$ cat src/rtl/reaction_timer_core.sv
// rtl/reaction_timer_core.sv - reaction timer: random delay, react lamp, BCD reaction time, best score
`timescale 1ns/1ps
module reaction_timer_core #(
  parameter int CLK_HZ    = 50000000,
  parameter int TICK_HZ   = 1000,
  parameter int LFSR_W    = 11,
  parameter int MIN_DELAY = 500,
  parameter int NDIG      = 4,
  parameter int NP        = 2
) (
  input  logic                MAX10_CLK1_50,
  input  logic                reset,
  input  logic                start,
  input  logic [NP-1:0]       react,
  output logic [2:0]          state,
  output logic                led_on,
  output logic [LFSR_W+9:0]   delay_ticks,
  output logic [4*NDIG-1:0]   time_bcd,
  output logic [4*NDIG-1:0]   best_bcd,
  output logic [NP-1:0]       winner,
  output logic                false_start,
  output logic                timeout
);

  localparam int DIV = CLK_HZ / TICK_HZ;
  localparam int PW  = (DIV > 1) ? $clog2(DIV) : 1;
  localparam int DW  = LFSR_W + 10;
  localparam int TW  = 4 * NDIG;
  localparam logic [TW-1:0] ALL9 = {NDIG{4'h9}};

  // Feedback tap masks (bit t-1 set for tap t) of maximal-length polynomials.
  function automatic logic [15:0] lfsr_taps(input int w);
    case (w)
      5:       return 16'h0014;
      6:       return 16'h0030;
      7:       return 16'h0060;
      8:       return 16'h00B8;
      9:       return 16'h0110;
      10:      return 16'h0240;
      11:      return 16'h0500;
      12:      return 16'h0829;
      13:      return 16'h100D;
      14:      return 16'h2015;
      15:      return 16'h6000;
      16:      return 16'hD008;
      default: return 16'h000C;
    endcase
  endfunction

  localparam logic [15:0]       TAP16 = lfsr_taps(LFSR_W);
  localparam logic [LFSR_W-1:0] TAPS  = TAP16[LFSR_W-1:0];

  // Decimal increment: each digit wraps 9->0 and carries into the next.
  function automatic logic [TW-1:0] bcd_inc(input logic [TW-1:0] v);
    logic [TW-1:0] res;
    logic          carry;
    res   = v;
    carry = 1'b1;
    for (int i = 0; i < NDIG; i++) begin
      if (carry) begin
        if (v[4*i +: 4] == 4'd9) begin
          res[4*i +: 4] = 4'd0;
        end else begin
          res[4*i +: 4] = v[4*i +: 4] + 4'd1;
          carry         = 1'b0;
        end
      end
    end
    return res;
  endfunction

  typedef enum logic [2:0] {
    S_IDLE  = 3'b000,
    S_WAIT  = 3'b001,
    S_GO    = 3'b010,
    S_DONE  = 3'b011,
    S_FAULT = 3'b100
  } state_t;

  state_t            r_state;
  state_t            w_next;
  logic              r_start;
  logic              r_armed;
  logic [LFSR_W-1:0] r_lfsr;
  logic [PW-1:0]     r_presc;
  logic [DW-1:0]     r_delay;
  logic [DW-1:0]     r_remain;
  logic [TW-1:0]     r_time;
  logic [TW-1:0]     r_best;
  logic [NP-1:0]     r_winner;
  logic              r_false_start;
  logic              r_timeout;

  logic w_start_edge;
  logic w_any_react;
  logic w_tick;
  logic w_capture;
  logic w_go;
  logic w_dec;
  logic w_fault;
  logic w_win;
  logic w_timeout;
  logic w_inc;

  // r_armed blocks a start held high through reset release from counting as an edge.
  assign w_start_edge = start & ~r_start & r_armed;
  assign w_any_react  = |react;
  assign w_tick       = ((r_state == S_WAIT) || (r_state == S_GO)) && (r_presc == PW'(DIV - 1));

  // State register; unused encodings fall through to IDLE via the next-state default.
  always_ff @(posedge MAX10_CLK1_50 or posedge reset) begin
    if (reset) r_state <= S_IDLE;
    else       r_state <= w_next;
  end

  // Next-state decode and one-cycle datapath strobes; react outranks any tick-driven move.
  always_comb begin
    w_next    = r_state;
    w_capture = 1'b0;
    w_go      = 1'b0;
    w_dec     = 1'b0;
    w_fault   = 1'b0;
    w_win     = 1'b0;
    w_timeout = 1'b0;
    w_inc     = 1'b0;
    case (r_state)
      S_IDLE, S_DONE, S_FAULT: begin
        if (w_start_edge) begin
          w_next    = S_WAIT;
          w_capture = 1'b1;
        end
      end
      S_WAIT: begin
        if (w_any_react) begin
          w_next  = S_FAULT;
          w_fault = 1'b1;
        end else if (w_tick) begin
          if (r_remain <= DW'(1)) begin
            w_next = S_GO;
            w_go   = 1'b1;
          end else begin
            w_dec = 1'b1;
          end
        end
      end
      S_GO: begin
        if (w_any_react) begin
          w_next = S_DONE;
          w_win  = 1'b1;
        end else if (w_tick) begin
          if (r_time == ALL9) begin
            w_next    = S_DONE;
            w_timeout = 1'b1;
          end else begin
            w_inc = 1'b1;
          end
        end
      end
      default: w_next = S_IDLE;
    endcase
  end

  // Start sampling for edge detection, armed once start is seen low after reset.
  always_ff @(posedge MAX10_CLK1_50 or posedge reset) begin
    if (reset) begin
      r_start <= 1'b0;
      r_armed <= 1'b0;
    end else begin
      r_start <= start;
      r_armed <= r_armed | ~start;
    end
  end

  // Free-running Fibonacci LFSR; seeded all ones so it never reaches zero.
  always_ff @(posedge MAX10_CLK1_50 or posedge reset) begin
    if (reset) r_lfsr <= '1;
    else       r_lfsr <= {r_lfsr[LFSR_W-2:0], ^(r_lfsr & TAPS)};
  end

  // Tick prescaler, restarted from zero on every entry to WAIT or GO.
  always_ff @(posedge MAX10_CLK1_50 or posedge reset) begin
    if (reset) begin
      r_presc <= '0;
    end else if (w_capture || w_go) begin
      r_presc <= '0;
    end else if ((r_state == S_WAIT) || (r_state == S_GO)) begin
      r_presc <= w_tick ? '0 : r_presc + 1'b1;
    end else begin
      r_presc <= '0;
    end
  end

  // Round datapath: delay capture, countdown, reaction counter, outcome flags, best score.
  always_ff @(posedge MAX10_CLK1_50 or posedge reset) begin
    if (reset) begin
      r_delay       <= '0;
      r_remain      <= '0;
      r_time        <= '0;
      r_best        <= ALL9;
      r_winner      <= '0;
      r_false_start <= 1'b0;
      r_timeout     <= 1'b0;
    end else begin
      if (w_capture) begin
        r_delay       <= DW'(MIN_DELAY) + DW'(r_lfsr);
        r_remain      <= DW'(MIN_DELAY) + DW'(r_lfsr);
        r_time        <= '0;
        r_winner      <= '0;
        r_false_start <= 1'b0;
        r_timeout     <= 1'b0;
      end
      if (w_dec) r_remain <= r_remain - 1'b1;
      if (w_fault) begin
        r_false_start <= 1'b1;
        r_winner      <= react;
      end
      if (w_win) begin
        r_winner <= react;
        if (r_time < r_best) r_best <= r_time;
      end
      if (w_timeout) begin
        r_timeout <= 1'b1;
        r_winner  <= '0;
      end
      if (w_inc) r_time <= bcd_inc(r_time);
    end
  end

  assign state       = r_state;
  assign led_on      = (r_state == S_GO);
  assign delay_ticks = r_delay;
  assign time_bcd    = r_time;
  assign best_bcd    = r_best;
  assign winner      = r_winner;
  assign false_start = r_false_start;
  assign timeout     = r_timeout;

endmodule

$ cat config.mk
export PLATFORM = asap7
export DESIGN_NAME = reaction_timer_core
export DESIGN_NICKNAME = d
export VERILOG_FILES = /design/src/rtl/reaction_timer_core.sv
export SDC_FILE = /design/constraint.sdc
export NUM_CORES = 1
export LEC_CHECK = 0
export BUFFER_PORTS_ARGS = -buffer_cell BUFx4_ASAP7_75t_R
export CAP_MARGIN = 20
export CORE_MARGIN = 3
export CORE_UTILIZATION = 50
export CORNER = TC
export DETAILED_ROUTE_END_ITERATION = 10
export GPL_ROUTABILITY_DRIVEN = 0
export PLACE_DENSITY = 0.77
export SETUP_SLACK_MARGIN = 5.0
export SYNTH_ARGS = -nofsm -noshare
export SYNTH_HDL_FRONTEND = slang
export SYNTH_SLANG_ARGS = --single-unit
$ cat constraint.sdc
# times in ps, capacitances in fF
create_clock -name MAX10_CLK1_50 -period 1050 [get_ports MAX10_CLK1_50]
set_input_delay 105 -clock MAX10_CLK1_50 [delete_from_list [all_inputs] [get_ports MAX10_CLK1_50]]
set_output_delay 105 -clock MAX10_CLK1_50 [all_outputs]
set_load 3 [all_outputs]
$ cat asap7_excerpts/config.mk
# From asap7/config.mk (excerpt)
# The design's config.mk overrides what is set with ?=.
export DONT_USE_CELLS          = *x1p*_ASAP7* *xp*_ASAP7*
export DONT_USE_CELLS          += SDF* ICG*
export MIN_ROUTING_LAYER       ?= M2
export MIN_CLK_ROUTING_LAYER   ?= M4
export MAX_ROUTING_LAYER       ?= M7
$ cat asap7_excerpts/tech.lef
# From asap7/lef/asap7_tech_1x_201209.lef (excerpt)
LAYER M1
  TYPE ROUTING ;
  DIRECTION VERTICAL ;
  PITCH 0.036 ;
  WIDTH 0.018 ;
END M1
LAYER M2
  TYPE ROUTING ;
  DIRECTION HORIZONTAL ;
  WIDTH 0.018 ;
  PITCH 0.045 0.036 ;
END M2
LAYER M3
  TYPE ROUTING ;
  DIRECTION VERTICAL ;
  PITCH 0.036 ;
  WIDTH 0.018 ;
END M3
LAYER M4
  TYPE ROUTING ;
  DIRECTION HORIZONTAL ;
  PITCH 0.048 ;
  WIDTH 0.024 ;
END M4
LAYER M5
  TYPE ROUTING ;
  DIRECTION VERTICAL ;
  PITCH 0.048 ;
  WIDTH 0.024 ;
END M5
LAYER M6
  TYPE ROUTING ;
  DIRECTION HORIZONTAL ;
  PITCH 0.064 ;
  WIDTH 0.032 ;
END M6
LAYER M7
  TYPE ROUTING ;
  DIRECTION VERTICAL ;
  PITCH 0.064 ;
  WIDTH 0.032 ;
  TYPE ROUTING ;
  DIRECTION VERTICAL ;
END M7
# From asap7/lef/asap7sc7p5t_28_R_1x_220121a.lef (excerpt)
SITE asap7sc7p5t
  CLASS CORE ;
  SIZE 0.054 BY 0.270 ;
END asap7sc7p5t
$ cat asap7_excerpts/setRC.tcl
# From asap7/setRC.tcl (excerpt)
# kohm/um and fF/um, for estimates until the routed wires are extracted.
set_layer_rc -layer M2 -resistance 4.62311E-02 -capacitance 1.84542E-01
set_layer_rc -layer M3 -resistance 3.63251E-02 -capacitance 1.53955E-01
set_layer_rc -layer M4 -resistance 2.03083E-02 -capacitance 1.89434E-01
set_layer_rc -layer M5 -resistance 1.93005E-02 -capacitance 1.71593E-01
set_layer_rc -layer M6 -resistance 1.18619E-02 -capacitance 1.76146E-01
set_layer_rc -layer M7 -resistance 1.25311E-02 -capacitance 1.47030E-01
set_wire_rc -signal -resistance 3.23151E-02 -capacitance 1.73323E-01
set_wire_rc -clock -resistance 5.13971E-02 -capacitance 1.44549E-01
$ cat asap7_excerpts/cells.lib
/* Parts of the Liberty data used for synthesis and timing (excerpt, values as in the source).
   Cells: for some kinds of gate, the type with the most instances after synthesis (run 1). Some
   cells of the worst setup path after synthesis (run 1) are included. Delay tables are given for
   some arcs of that path. Where several tables fit an arc's edges, the slowest sets its delay;
   tables that set no delay on this path are left out. All files have the units and conditions of
   the first. Other cells, attributes and tables are omitted. */
/* asap7/lib/NLDM/asap7sc7p5t_AO_RVT_TT_nldm_211120.lib.gz */
library (asap7sc7p5t_AO_RVT_TT_nldm_211120) {
  delay_model : table_lookup;
  capacitive_load_unit (1,ff);
  leakage_power_unit : "1pW";
  time_unit : "1ps";
  voltage_unit : "1V";
  nom_temperature : 25;
  nom_voltage : 0.7;
  operating_conditions (PVT_0P7V_25C) {
    process : 1;
    temperature : 25;
    voltage : 0.7;
  }
  cell (AO21x1_ASAP7_75t_R) {
    area : 0.08748;
    leakage_power () {
      value : 121.333;
    }
    pin (Y) {
      direction : output;
      function : "(A1 * A2) + (B)";
    }
    pin (A1) {
      direction : input;
      capacitance : 0.556025;
    }
    pin (A2) {
      direction : input;
      capacitance : 0.57002;
    }
    pin (B) {
      direction : input;
      capacitance : 0.570737;
    }
  }
}
/* asap7/lib/NLDM/asap7sc7p5t_INVBUF_RVT_TT_nldm_220122.lib.gz */
library (asap7sc7p5t_INVBUF_RVT_TT_nldm_211120) {
  cell (INVx1_ASAP7_75t_R) {
    area : 0.04374;
    leakage_power () {
      value : 51.1588;
    }
    pin (Y) {
      direction : output;
      function : "!A";
    }
    pin (A) {
      direction : input;
      capacitance : 0.619928;
    }
  }
}
/* asap7/lib/NLDM/asap7sc7p5t_SEQ_RVT_TT_nldm_220123.lib */
library (asap7sc7p5t_SEQ_RVT_TT_nldm_220123) {
  cell (DFFASRHQNx1_ASAP7_75t_R) {
    area : 0.37908;
    leakage_power () {
      value : 288.555;
    }
    pin (QN) {
      direction : output;
      function : "IQN";
    }
    pin (CLK) {
      direction : input;
      capacitance : 0.462899;
    }
    pin (D) {
      direction : input;
      capacitance : 0.561679;
    }
    pin (RESETN) {
      direction : input;
      capacitance : 0.73979;
    }
    pin (SETN) {
      direction : input;
      capacitance : 1.07945;
    }
    ff (IQN,IQNN) {
      clear : "!SETN";
      clocked_on : "CLK";
      next_state : "!D";
      preset : "!RESETN";
    }
  }
}
/* asap7/lib/NLDM/asap7sc7p5t_SIMPLE_RVT_TT_nldm_211120.lib.gz */
library (asap7sc7p5t_SIMPLE_RVT_TT_nldm_211120) {
  lu_table_template (delay_template_7x7_x1) {
    variable_1 : input_net_transition;
    variable_2 : total_output_net_capacitance;
  }
  cell (AND2x2_ASAP7_75t_R) {
    area : 0.08748;
    pin (Y) {
      direction : output;
      function : "(A * B)";
      timing () {
        related_pin : "B";
        timing_sense : positive_unate;
        timing_type : combinational;
        cell_rise (delay_template_7x7_x1) {
          index_1 ("5, 10, 20, 40, 80, 160, 320");
          index_2 ("1.44, 2.88, 5.76, 11.52, 23.04, 46.08, 92.16");
          values ( \
            "19.3874, 22.9997, 29.2926, 41.028, 63.9819, 109.645, 200.823", \
            "21.042, 24.6474, 30.9179, 42.684, 65.5665, 111.298, 202.421", \
            "24.0901, 27.6689, 33.958, 45.7099, 68.6626, 114.338, 205.529", \
            "29.1856, 32.8519, 39.2134, 50.9233, 73.883, 119.549, 210.757", \
            "35.9253, 39.6315, 46.0417, 57.8838, 80.9535, 126.654, 217.862", \
            "44.7857, 48.6958, 55.1477, 66.9493, 90.0904, 136.087, 227.247", \
            "55.5272, 59.9823, 66.7524, 78.5316, 101.355, 147.208, 238.648" \
          );
        }
      }
    }
    pin (A) {
      direction : input;
      capacitance : 0.483326;
    }
    pin (B) {
      direction : input;
      capacitance : 0.526322;
    }
  }
  cell (OR2x2_ASAP7_75t_R) {
    area : 0.08748;
    pin (Y) {
      direction : output;
      function : "(A) + (B)";
      timing () {
        related_pin : "A";
        timing_sense : positive_unate;
        timing_type : combinational;
        cell_fall (delay_template_7x7_x1) {
          index_1 ("5, 10, 20, 40, 80, 160, 320");
          index_2 ("1.44, 2.88, 5.76, 11.52, 23.04, 46.08, 92.16");
          values ( \
            "23.2918, 26.7255, 32.4017, 42.4112, 61.4513, 99.0137, 173.956", \
            "24.6665, 28.09, 33.7801, 43.8243, 62.8844, 100.444, 175.38", \
            "27.2694, 30.695, 36.3814, 46.4346, 65.4767, 103.042, 177.969", \
            "31.9169, 35.3714, 41.1203, 51.1075, 70.1353, 107.706, 182.579", \
            "38.7276, 42.3863, 48.3044, 58.5858, 77.6791, 115.239, 190.132", \
            "48.0485, 51.9842, 58.2556, 68.774, 88.0652, 125.72, 200.74", \
            "60.8858, 65.2665, 72.0401, 82.9915, 102.564, 140.017, 214.952" \
          );
        }
      }
    }
    pin (A) {
      direction : input;
      capacitance : 0.506717;
    }
    pin (B) {
      direction : input;
      capacitance : 0.520764;
    }
  }
  cell (XOR2x2_ASAP7_75t_R) {
    area : 0.16038;
    pin (Y) {
      direction : output;
      function : "(A * !B) + (!A * B)";
      timing () {
        related_pin : "B";
        timing_sense : negative_unate;
        timing_type : combinational;
        when : "A";
        cell_rise (delay_template_7x7_x1) {
          index_1 ("5, 10, 20, 40, 80, 160, 320");
          index_2 ("1.44, 2.88, 5.76, 11.52, 23.04, 46.08, 92.16");
          values ( \
            "32.5345, 36.3248, 42.84, 54.7157, 77.7193, 123.356, 214.509", \
            "34.2749, 38.0655, 44.5554, 56.4433, 79.4343, 125.095, 216.234", \
            "37.7394, 41.5295, 48.0387, 59.902, 82.9035, 128.555, 219.702", \
            "43.6157, 47.4716, 53.9766, 65.8144, 88.7999, 134.452, 225.6", \
            "52.0016, 55.7896, 62.2897, 74.1808, 97.1982, 142.854, 233.986", \
            "63.9462, 67.7605, 74.2719, 86.1931, 109.219, 154.952, 246.014", \
            "81.2097, 85.0174, 91.5746, 103.507, 126.559, 172.199, 263.328" \
          );
        }
      }
    }
    pin (A) {
      direction : input;
      capacitance : 0.920837;
    }
    pin (B) {
      direction : input;
      capacitance : 0.972031;
    }
  }
}
### Cells and area after synthesis (run 1), for the excerpt's cell types

Instances and area:

| cell | number | area of all instances (sq um) |
|---|---|---|
| DFFASRHQNx1 | 101 | 38.287 |
| INVx1 | 86 | 3.762 |
| AO21x1 | 49 | 4.287 |
| AND2x2 | 20 | 1.750 |
| OR2x2 | 16 | 1.400 |
| XOR2x2 | 6 | 0.962 |
| types not in the excerpt (36) | 314 | 32.995 |
| total | 592 | 83.441 |

### Slew, load and delay along the worst setup path after synthesis (run 1)

No wires, ideal clock.

| launch | value |
|---|---|
| path type | input-to-reg |
| arrival at the input port | 105.0 ps |

Arcs:

| cell | timing arc | edge in and out | slew at the input (ps) | fanout | output load (fF) | arc delay (ps) |
|---|---|---|---|---|---|---|
| OR2x2 | A -> Y | fall -> fall | 0.0 | 3 | 1.64 | 22.4 |
| OR3x1 | B -> Y | fall -> fall | 11.9 | 4 | 3.00 | 39.0 |
| OR4x2 | D -> Y | fall -> fall | 27.4 | 6 | 4.35 | 58.1 |
| OR4x1 | C -> Y | fall -> fall | 27.7 | 2 | 2.22 | 48.2 |
| XOR2x2 | B -> Y | fall -> rise | 24.4 | 1 | 0.53 | 36.6 |
| AND2x2 | B -> Y | rise -> rise | 8.9 | 1 | 0.56 | 18.5 |

| end of the path | value |
|---|---|
| arrival time | 327.7 ps |
| data required time | 1031.2 ps |
| setup slack | 703.5 ps |

==> results.sh, run 1 <==
export IMPL_cts_max_level=3
export IMPL_net_switching_power_mw=0.159
export IMPL_port_buffers=56
export IMPL_ios=66
export IMPL_clk_pin_slew_ps=31
export IMPL_core_um2=160
export IMPL_critPathMaxStageDelay_ps=84
export IMPL_grt_usage_pct=5.89
export IMPL_synth_area_per_cell_um2=0.141
export IMPL_fmax_mhz=2420
export IMPL_wirelength_mm=1.77
export IMPL_final_cells=832
export IMPL_rows=46
export IMPL_maxCapViolCount=0
export IMPL_yosysSeqAreaShare_pct=45.9
export IMPL_rsz0062_at_grt="false"
export IMPL_routedWlPerCell_um=2.13
export IMPL_via_per_inst=7.28
export IMPL_drt_initial_drc_count=225
export IMPL_finalClockSkew_ps=5.60
export IMPL_total_leakage_power_nw=70.7
export IMPL_intPower_mw=0.242
export IMPL_cts_sinks=101
export IMPL_drv_slew=0
export IMPL_insertion_delay_ps=68
export IMPL_worstMarginPinSlew_ps=192
export IMPL_start_util_pct=52.3
export IMPL_cp_data_required_time_ps=1100
export IMPL_diodes=0
export IMPL_crit_path_start_kind="flop"
export IMPL_finalPower_mw=0.401
export IMPL_crit_path_top_delay_cell="DFFASRHQNx1"
export IMPL_wl_m2_um=669
export IMPL_crit_path_cell_trace="OR4x1, OR5x1, OR3x1, AOI211x1, AND5x1, OA22x2"
export IMPL_drive_gt1_share_pct=25.5
export IMPL_dr_wl_m3_um=890
export IMPL_setup_viol=0
export IMPL_cts_made_buffers=9
export IMPL_syn_area_um2=83.4
export IMPL_finalCritPeriodShare_pct=39.3
export IMPL_slew_limit_headroom_pct=39.9
export IMPL_pwr_share_clk_pct=17.0
export IMPL_hold_ws_ps=46.6
export IMPL_grt_pass1_vias=5497
export IMPL_period_needed_ps=413
export IMPL_end_kind="flop"
export IMPL_ys_warn_count=1
export IMPL_critPathKind="flop to flop"
export IMPL_grt_max_degree=102
export IMPL_power_density_nw_per_um2=4180
export IMPL_outcome="completed"
export IMPL_setup_tns_ps=0
export IMPL_crit_fanout=14
export IMPL_hold_class="primary input to flop"
export IMPL_die_height_um=18.9
export IMPL_ir_drop_mv=1.11
export IMPL_drc=0
export IMPL_critPathArrivalTime_ps=463
export IMPL_tritoncts="done"
export IMPL_cts_resized=0
export IMPL_cts_hold_buf=0
export IMPL_dieArea_um2=358
export IMPL_cts_path_max_buffers=2
export IMPL_grt_remaining_overflow=0
export IMPL_first_pass_iters=4
export IMPL_hold_violations=0
export IMPL_grt_first_pass_wirelength_mm=2.83
export IMPL_ys_ff_latch=101
export IMPL_wl_m4_um=174
export IMPL_ant_nets=0
export IMPL_synth_ff_type="DFFASRHQNx1"
export IMPL_dp_hpwl_mm=1.31
export IMPL_combPwrFrac_pct=47.7
export IMPL_postCtsSetupRepairBufs=0
export IMPL_die_x_um=18.9
export IMPL_synth_distinct_cells=42
export IMPL_netlist_instances=592
export IMPL_cts_root_buf="BUFx4"
export IMPL_synthToLayoutAreaGrowth_pct=15.0
export IMPL_dp_cells=816
export IMPL_seqPwrFrac_pct=35.3
export IMPL_final_nets=740
export IMPL_switching_share_pct=39.7
export IMPL_async_flop_share_pct=100
export IMPL_via_count=6054
power groups by stage:
stage,sequential (mW),combinational (mW),clock (mW)
floorplan,0.137,0.154,0
CTS,0.141,0.193,0.0687
finish,0.141,0.191,0.0683
global placement,0.143,0.190,0
detailed placement,0.144,0.192,0
global route,0.143,0.201,0.0722
through the flow:
step / area (um^2) / setup slack (ps) / utilization [%]
2_1_floorplan: 88.2 / 529 / -
3_3_place_gp: 94.1 / 646 / 58.9
3_5_place_dp: 94.1 / 635 / 58.9
4_1_cts: 95.9 / 637 / 60.1
5_1_grt: 95.9 / 627 / 60.1
6_report: 95.9 / 637 / 60.1
Yosys cell counts (18+ instances only):
| library cell | number | area, um^2 |
|---|---|---|
| OA21x2 | 35 | 3.57 |
| AND4x1 | 18 | 1.84 |
| OAI21x1 | 20 | 2.33 |
| AND3x1 | 25 | 2.19 |
| AND2x2 | 20 | 1.75 |
| OR4x1 | 30 | 3.06 |
| DFFASRHQNx1 | 101 | 38.3 |
| NAND2x1 | 35 | 3.06 |
| AO21x1 | 49 | 4.29 |
| BUFx2 | 22 | 1.60 |
| OR3x1 | 20 | 1.75 |
| INVx1 | 86 | 3.76 |
metal layers:
| layer | GRT usage [%] | up-vias |
|---|---|---|
| M3 | 12.0 | 388 |
| M5 | 1.28 | 2 |
| M7 | 0 | - |
| M6 | 0 | 2 |
| M1 | - | 2215 |
| M4 | 1.83 | 48 |
| M2 | 13.4 | 3399 |
sequential cells by signal (all words and copies together), names as in the netlist:
| signal | count |
|---|---|
| false_start | 1 |
| r_lfsr | 11 |
| best_bcd | 16 |
| timeout | 1 |
| r_presc | 16 |
| r_remain | 21 |
| time_bcd | 16 |
| winner | 2 |
| state | 3 |
| delay_ticks | 12 |
| r_start | 1 |
| r_armed | 1 |
cell type report:
class,instances,area [um^2]
sequential,101,38.3
timing repair buffer,57,5.86
fill,863,63.7
inverter,91,4.08
clock inverter,3,0.306
multi-input combinational,365,38.3
tap,92,2.68
tie,110,4.81
clock buffer,13,1.57
layout by cell type, fill, tap and decap left out, types with 2 or more instances in the layout:
cell         synthesis  final
AND2x2              20     20
AND3x1              25     25
AND4x1              18     18
AND5x1               3      3
AO21x1              49     49
AO21x2               3      3
AO221x1              3      3
AO22x1               7      7
AO32x1              10     10
AOI21x1              7      7
AOI22x1              2      2
BUFx10               0      2
BUFx4                0     65
DFFASRHQNx1        101    101
INVx1               86     85
INVx2                5      5
NAND2x1             35     35
NAND3x1              2      2
NOR2x1               9      9
OA211x2              8      8
OA21x2              35     35
OA31x2               2      2
OAI21x1             20     20
OAI22x1              3      3
OR2x2               16     16
OR3x1               20     20
OR4x1               30     30
OR5x1                7      7
TIEHIx1              1    101
TIELOx1              1      9
XNOR2x1              2      2
XNOR2x2             15     15
XOR2x2               6      6
logic make-up (layout without fill, tap and decap cells):
logic type	Yosys count	count (layout)	synth area share, %
buf+inv	124	164	8.07
xor+xnor	23	23	4.46
other cells	2	110	0.105
compound gates	155	155	20.4
flops	101	101	45.9
simple gates	187	187	21.1
worst max-delay path: cells and delay by family, from the launching register on:
kind / cells / cell delay [ps]
AO/OA/AOI/OAI: 2 / 100
AND/OR/NAND/NOR: 4 / 209
flip-flops: 1 / 84
path summary, 6_finish.rpt:
check	from	to	slack, ps	depth (start not counted)
max	r_presc[0]	r_remain[16]	637	6
max in group asynchronous	reset	r_lfsr[8]	869	3
min	start	r_start	47	1
min reg2reg	r_lfsr[1]	r_lfsr[2]	53	1
max reg2reg	r_presc[0]	r_remain[16]	637	6
min in group asynchronous	reset	r_remain[14]	89	3
Note: power is estimated with default switching activity, not from simulation.
==> inputs of run 2 (changes only) <==
--- a/config.mk
+++ b/config.mk
@@ -12,7 +12,7 @@
 export CORNER = TC
 export DETAILED_ROUTE_END_ITERATION = 10
 export GPL_ROUTABILITY_DRIVEN = 0
-export PLACE_DENSITY = 0.77
+export PLACE_DENSITY = 0.8
 export SETUP_SLACK_MARGIN = 5.0
 export SYNTH_ARGS = -nofsm -noshare
 export SYNTH_HDL_FRONTEND = slang
==> constraint.sdc (replaced) <==
# times in ps, capacitances in fF
create_clock -name MAX10_CLK1_50 -period 340 [get_ports MAX10_CLK1_50]
set_input_delay 34 -clock MAX10_CLK1_50 [delete_from_list [all_inputs] [get_ports MAX10_CLK1_50]]
set_output_delay 34 -clock MAX10_CLK1_50 [all_outputs]
set_load 3 [all_outputs]
==> results.sh, run 2 (synthesis results as in run 1) <==
export IMPL_dp_slack_ps=-5.81
export IMPL_hold_class="primary input to flop"
export IMPL_crit_path_cell_trace="OR4x1, OR4x1, OR4x2, OR4x1, XOR2x2, AND2x2"
export IMPL_final_cell_mix="DFFASRHQNx1, TIEHIx1, INVx1"
export IMPL_ios=66
export IMPL_finalCritPeriodShare_pct=98.5
export IMPL_top_register="r_remain"
export IMPL_synthToLayoutAreaGrowth_pct=22.8
export IMPL_crit_path_start_kind="flop"
export IMPL_crit_path_top_delay_cell="DFFASRHQNx1"
export IMPL_wirelength_mm=1.84
export IMPL_cp_data_required_time_ps=393
export IMPL_drt_initial_drc_count=163
export IMPL_drc=0
export IMPL_via_per_inst=7.09
export IMPL_ant_nets=0
export IMPL_insertion_delay_ps=69
export IMPL_drive_gt1_share_pct=31.7
export IMPL_hold_violations=0
export IMPL_fmax_mhz=2990
export IMPL_postPlaceCellArea_um2=98.5
export IMPL_tritoncts="done"
export IMPL_final_nets=802
export IMPL_grt_remaining_overflow=0
export IMPL_slew_limit_headroom_pct=46.4
export IMPL_wl_m2_um=655
export IMPL_power_density_nw_per_um2=12500
export IMPL_outcome="completed"
export IMPL_cts_max_level=3
export IMPL_die_x_um=18.9
export IMPL_critPathKind="flop to flop"
export IMPL_end_kind="flop"
export IMPL_rsz0062_at_grt="true"
export IMPL_total_leakage_power_nw=82.4
export IMPL_first_pass_iters=4
export IMPL_dieArea_um2=358
export IMPL_drv_slew=0
export IMPL_start_util_pct=52.3
export IMPL_routedWlPerCell_um=2.06
export IMPL_setup_viol=0
export IMPL_maxCapViolCount=0
export IMPL_hold_ws_ps=7.44
export IMPL_port_buffers=56
export IMPL_grt_pass1_vias=5815
export IMPL_crit_fanout=4
export IMPL_grt_first_pass_wirelength_mm=2.93
export IMPL_core_um2=160
export IMPL_cts_path_max_buffers=2
export IMPL_critPathArrivalTime_ps=388
export IMPL_final_core_util_pct=64.2
export IMPL_cts_root_buf="BUFx4"
export IMPL_via_count=6339
export IMPL_finalClockSkew_ps=5.36
export IMPL_crit_top_cell="OR4x1"
export IMPL_cts_sinks=101
export IMPL_cts_made_buffers=9
export IMPL_die_height_um=18.9
export IMPL_finalWorstSetupSlack_ps=5.02
export IMPL_critPathMaxStageDelay_ps=69
export IMPL_ir_drop_mv=4.31
export IMPL_largest_reg_flops=21
export IMPL_worstMarginPinSlew_ps=172
export IMPL_dr_wl_m3_um=960
export IMPL_setup_tns_ps=0
export IMPL_final_area_um2=102
export IMPL_rows=46
export IMPL_period_needed_ps=335
export IMPL_diodes=0
export IMPL_grt_max_degree=102
export IMPL_wl_m4_um=191
export IMPL_dp_hpwl_mm=1.39
export IMPL_clk_pin_slew_ps=32
export IMPL_grt_usage_pct=6.07
run 2: changes by cell type in the layout (fill, tap and decap cells not counted), moves of 2 or more:
cell and delta:
CKINVDCx5p33 +3, BUFx6f +3, BUFx2 +4, BUFx3 +53, INVx3 +2
run 2: worst paths after layout:
path	start	endpoint	slack, ps	cells past startpoint
max	r_presc[2]	r_remain[19]	5	6
min	start	r_start	7	3
max reg2reg	r_presc[2]	r_remain[19]	5	6
min reg2reg	r_lfsr[0]	r_lfsr[1]	53	1
max in group asynchronous	reset	best_bcd[7]	225	4
min in group asynchronous	reset	r_remain[11]	16	4
run 2: critical path: cells and delay by family (launching register included):
family                    cells  cell delay [ps]
and+or+nand+nor               5              214
DFF                           1               69
xor gates and xnor gates      1               36
run 2: per-stage QoR:
step | power (mW) | instances
after floorplan | 0.897 | 700
after global placement | 1.07 | 864
after detailed placement | 1.08 | 864
after CTS | 1.28 | 886
after global routing | 1.33 | 894
final | 1.28 | 894
run 2: metal layers:
layer | vias up | part of all wire (%) | GRT usage [%]
M7 | - | 0 | 0
M4 | 54 | 10 | 2.24
M1 | 2339 | - | -
M2 | 3523 | 36 | 13.2
M3 | 423 | 52 | 12.9
M6 | 0 | 0 | 0
M5 | 0 | 1.8 | 0.936
run 2: power by group:
part           leakage [nW]  total, mW  switching [mW]  internal (mW)
Sequential             15.8      0.420          0.0574          0.362
Clock                  2.07      0.201           0.131         0.0698
Combinational          64.5      0.660           0.328          0.332
Total                  82.4       1.28           0.516          0.764
run 2: timing repair:
| action | in CTS | in global routing |
|---|---|---|
| resized for setup | 0 | 4 |
| endpoints found under the hold margin | 4 | 4 |
| pin swaps | 0 | 14 |
| setup buffers | 2 | 7 |
| hold buffers | 4 | 1 |
| endpoints found under the setup margin | 31 | 40 |
run 2: final cells by class:
cell class	count	area, um^2
tap	92	2.68
tie	110	4.81
sequential	101	38.3
timing repair buffer	119	11.5
multi-input combinational	365	38.5
clock buffer	10	1.09
fill	783	57.2
inverter	91	4.08
clock inverter	6	1.46
==> inputs of run 3 (changes only) <==
==> constraint.sdc (replaced) <==
# times in ps, capacitances in fF
create_clock -name MAX10_CLK1_50 -period 340 [get_ports MAX10_CLK1_50]
set_input_delay 34 -clock MAX10_CLK1_50 [delete_from_list [all_inputs] [get_ports MAX10_CLK1_50]]
set_output_delay 34 -clock MAX10_CLK1_50 [all_outputs]
set_load 5 [all_outputs]
==> results.sh, run 3 (synthesis results as in run 1) <==
export IMPL_outcome="completed"
export IMPL_grt_remaining_overflow=0
export IMPL_fillers=829
export IMPL_drive_gt1_share_pct=32.3
export IMPL_dp_slack_ps=5.41
export IMPL_combPwrFrac_pct=51.7
export IMPL_wirelength_mm=1.83
export IMPL_r2r_start="r_presc[0]"
export IMPL_die_height_um=18.9
export IMPL_cts_made_buffers=9
export IMPL_core_um2=160
export IMPL_grt_m4_usage_pct=1.61
export IMPL_finalWorstSetupSlack_ps=3.84
export IMPL_cts_sinks=101
export IMPL_start_util_pct=52.3
export IMPL_cp_data_required_time_ps=392
export IMPL_final_nets=800
export IMPL_finalPower_mw=1.35
export IMPL_finalClockSkew_ps=5.50
export IMPL_intPower_mw=0.799
export IMPL_grt_max_degree=45
export IMPL_drc=0
export IMPL_r2r_end="r_remain[19]"
export IMPL_fmax_mhz=2970
export IMPL_rows=46
export IMPL_worstMarginPinSlew_ps=103
export IMPL_use_m2_pct=13.8
export IMPL_end_kind="flop"
export IMPL_hold_violations=0
export IMPL_top_register="r_remain"
export IMPL_grt_pass1_vias=5850
export IMPL_first_pass_iters=4
export IMPL_ir_drop_mv=4.60
export IMPL_routedWlPerCell_um=2.05
export IMPL_total_leakage_power_nw=82.9
export IMPL_tritoncts="done"
export IMPL_dp_hpwl_mm=1.41
export IMPL_multi_input_area_um2=38.8
export IMPL_clk_pin_slew_ps=30
export IMPL_power_density_nw_per_um2=13200
export IMPL_cts_root_buf="BUFx4"
export IMPL_critPathArrivalTime_ps=388
export IMPL_net_switching_power_mw=0.548
export IMPL_final_cell_mix="DFFASRHQNx1, TIEHIx1, INVx1"
export IMPL_insertion_delay_ps=68
export IMPL_regArea_um2=38.3
export IMPL_synthToLayoutAreaGrowth_pct=22.5
export IMPL_hold_class="primary input to asynchronous set/reset pin"
export IMPL_drt_initial_drc_count=121
export IMPL_switching_share_pct=40.7
export IMPL_slew_limit_headroom_pct=67.7
export IMPL_setup_viol=0
export IMPL_rsz0062_at_grt="true"
export IMPL_port_buffers=56
export IMPL_via_per_inst=7.13
export IMPL_grt_usage_pct=6.07
export IMPL_grt_first_pass_wirelength_mm=2.93
export IMPL_crit_fanout=7
export IMPL_reg2regPathDepth=6
export IMPL_via_count=6356
export IMPL_ios=66
export IMPL_diodes=0
export IMPL_ant_nets=0
export IMPL_seqPwrFrac_pct=31.3
export IMPL_grtUsagem3_pct=12.6
export IMPL_cts_max_level=3
export IMPL_period_needed_ps=336
export IMPL_finalCritPeriodShare_pct=98.9
export IMPL_drv_slew=0
export IMPL_ff2ff_setup_slack_ps=4
export IMPL_die_x_um=18.9
export IMPL_crit_path_start_kind="flop"
export IMPL_dieArea_um2=358
export IMPL_busiest_layer="M2"
export IMPL_maxCapViolCount=0
export IMPL_cts_path_max_buffers=2
export IMPL_largest_reg_flops=21
export IMPL_pwr_share_clk_pct=17.0
export IMPL_critPathKind="flop to flop"
-- run 3: area by class of cell --
class,instances,share of cell area (%)
Multi-Input combinational cell,366,38.0
Clock inverter,2,0.414
Tie cell,110,4.71
Sequential cell,101,37.5
Timing Repair Buffer,116,10.9
Clock buffer,14,1.84
Inverter,91,4.05
Tap cell,92,2.62
-- run 3: power groups by stage --
stage,registers (mW),logic [mW],clock network [mW]
after detailed placement,0.431,0.694,0
after global placement,0.428,0.684,0
after floorplan,0.422,0.521,0
after global routing,0.427,0.730,0.241
after CTS,0.421,0.700,0.231
final,0.422,0.697,0.229
-- run 3: repair_timing --
item	CTS	global route
resized for setup	1	5
pin swaps	2	9
hold endpoints to repair	22	0
gates cloned	0	1
setup endpoints to repair	14	29
hold buffers	5	0
setup buffers	2	3
-- run 3: worst max path at each step --
stage / start / to / slack [ps] / depth (start not counted)
4_1_cts: r_presc[0] / r_remain[7] / 4 / 7
2_1_floorplan: r_presc[0] / r_remain[12] / 3 / 7
5_1_grt: r_presc[0] / r_remain[19] / -4 / 6
6_report: r_presc[0] / r_remain[19] / 4 / 6
3_5_place_dp: r_presc[1] / r_remain[3] / 5 / 7
3_3_place_gp: r_presc[1] / r_remain[3] / 12 / 7
-- run 3: worst max-delay path, stage by stage (launching register included) --
cell and delay, ps:
DFFASRHQNx1 76, OR4x1 48, OR4x1 40, OR4x2 57, OR4x1 45, XOR2x2 35, AND2x2 19
-- run 3: per-stage QoR --
step / hold slack, ps / area (um^2) / util [%] / std cells / TNS (ps)
final: 5.12 / 102 / 64.0 / 892 / 0
after global routing: 4.65 / 102 / 64.0 / 892 / -8.12
after CTS: 5.03 / 102 / 63.7 / 888 / 0
after detailed placement: 50.7 / 98.6 / 61.8 / 865 / 0
after global placement: 50.4 / 98.6 / 61.8 / 865 / 0
after floorplan: 23.6 / 88.2 / - / 700 / 0
-- run 3: routing by layer --
metal | vias up | wire length, um
M2 | 3518 | 658
M6 | 0 | 0
M3 | 446 | 942
M4 | 57 | 196
M1 | 2335 | -
M7 | - | 0
M5 | 0 | 36
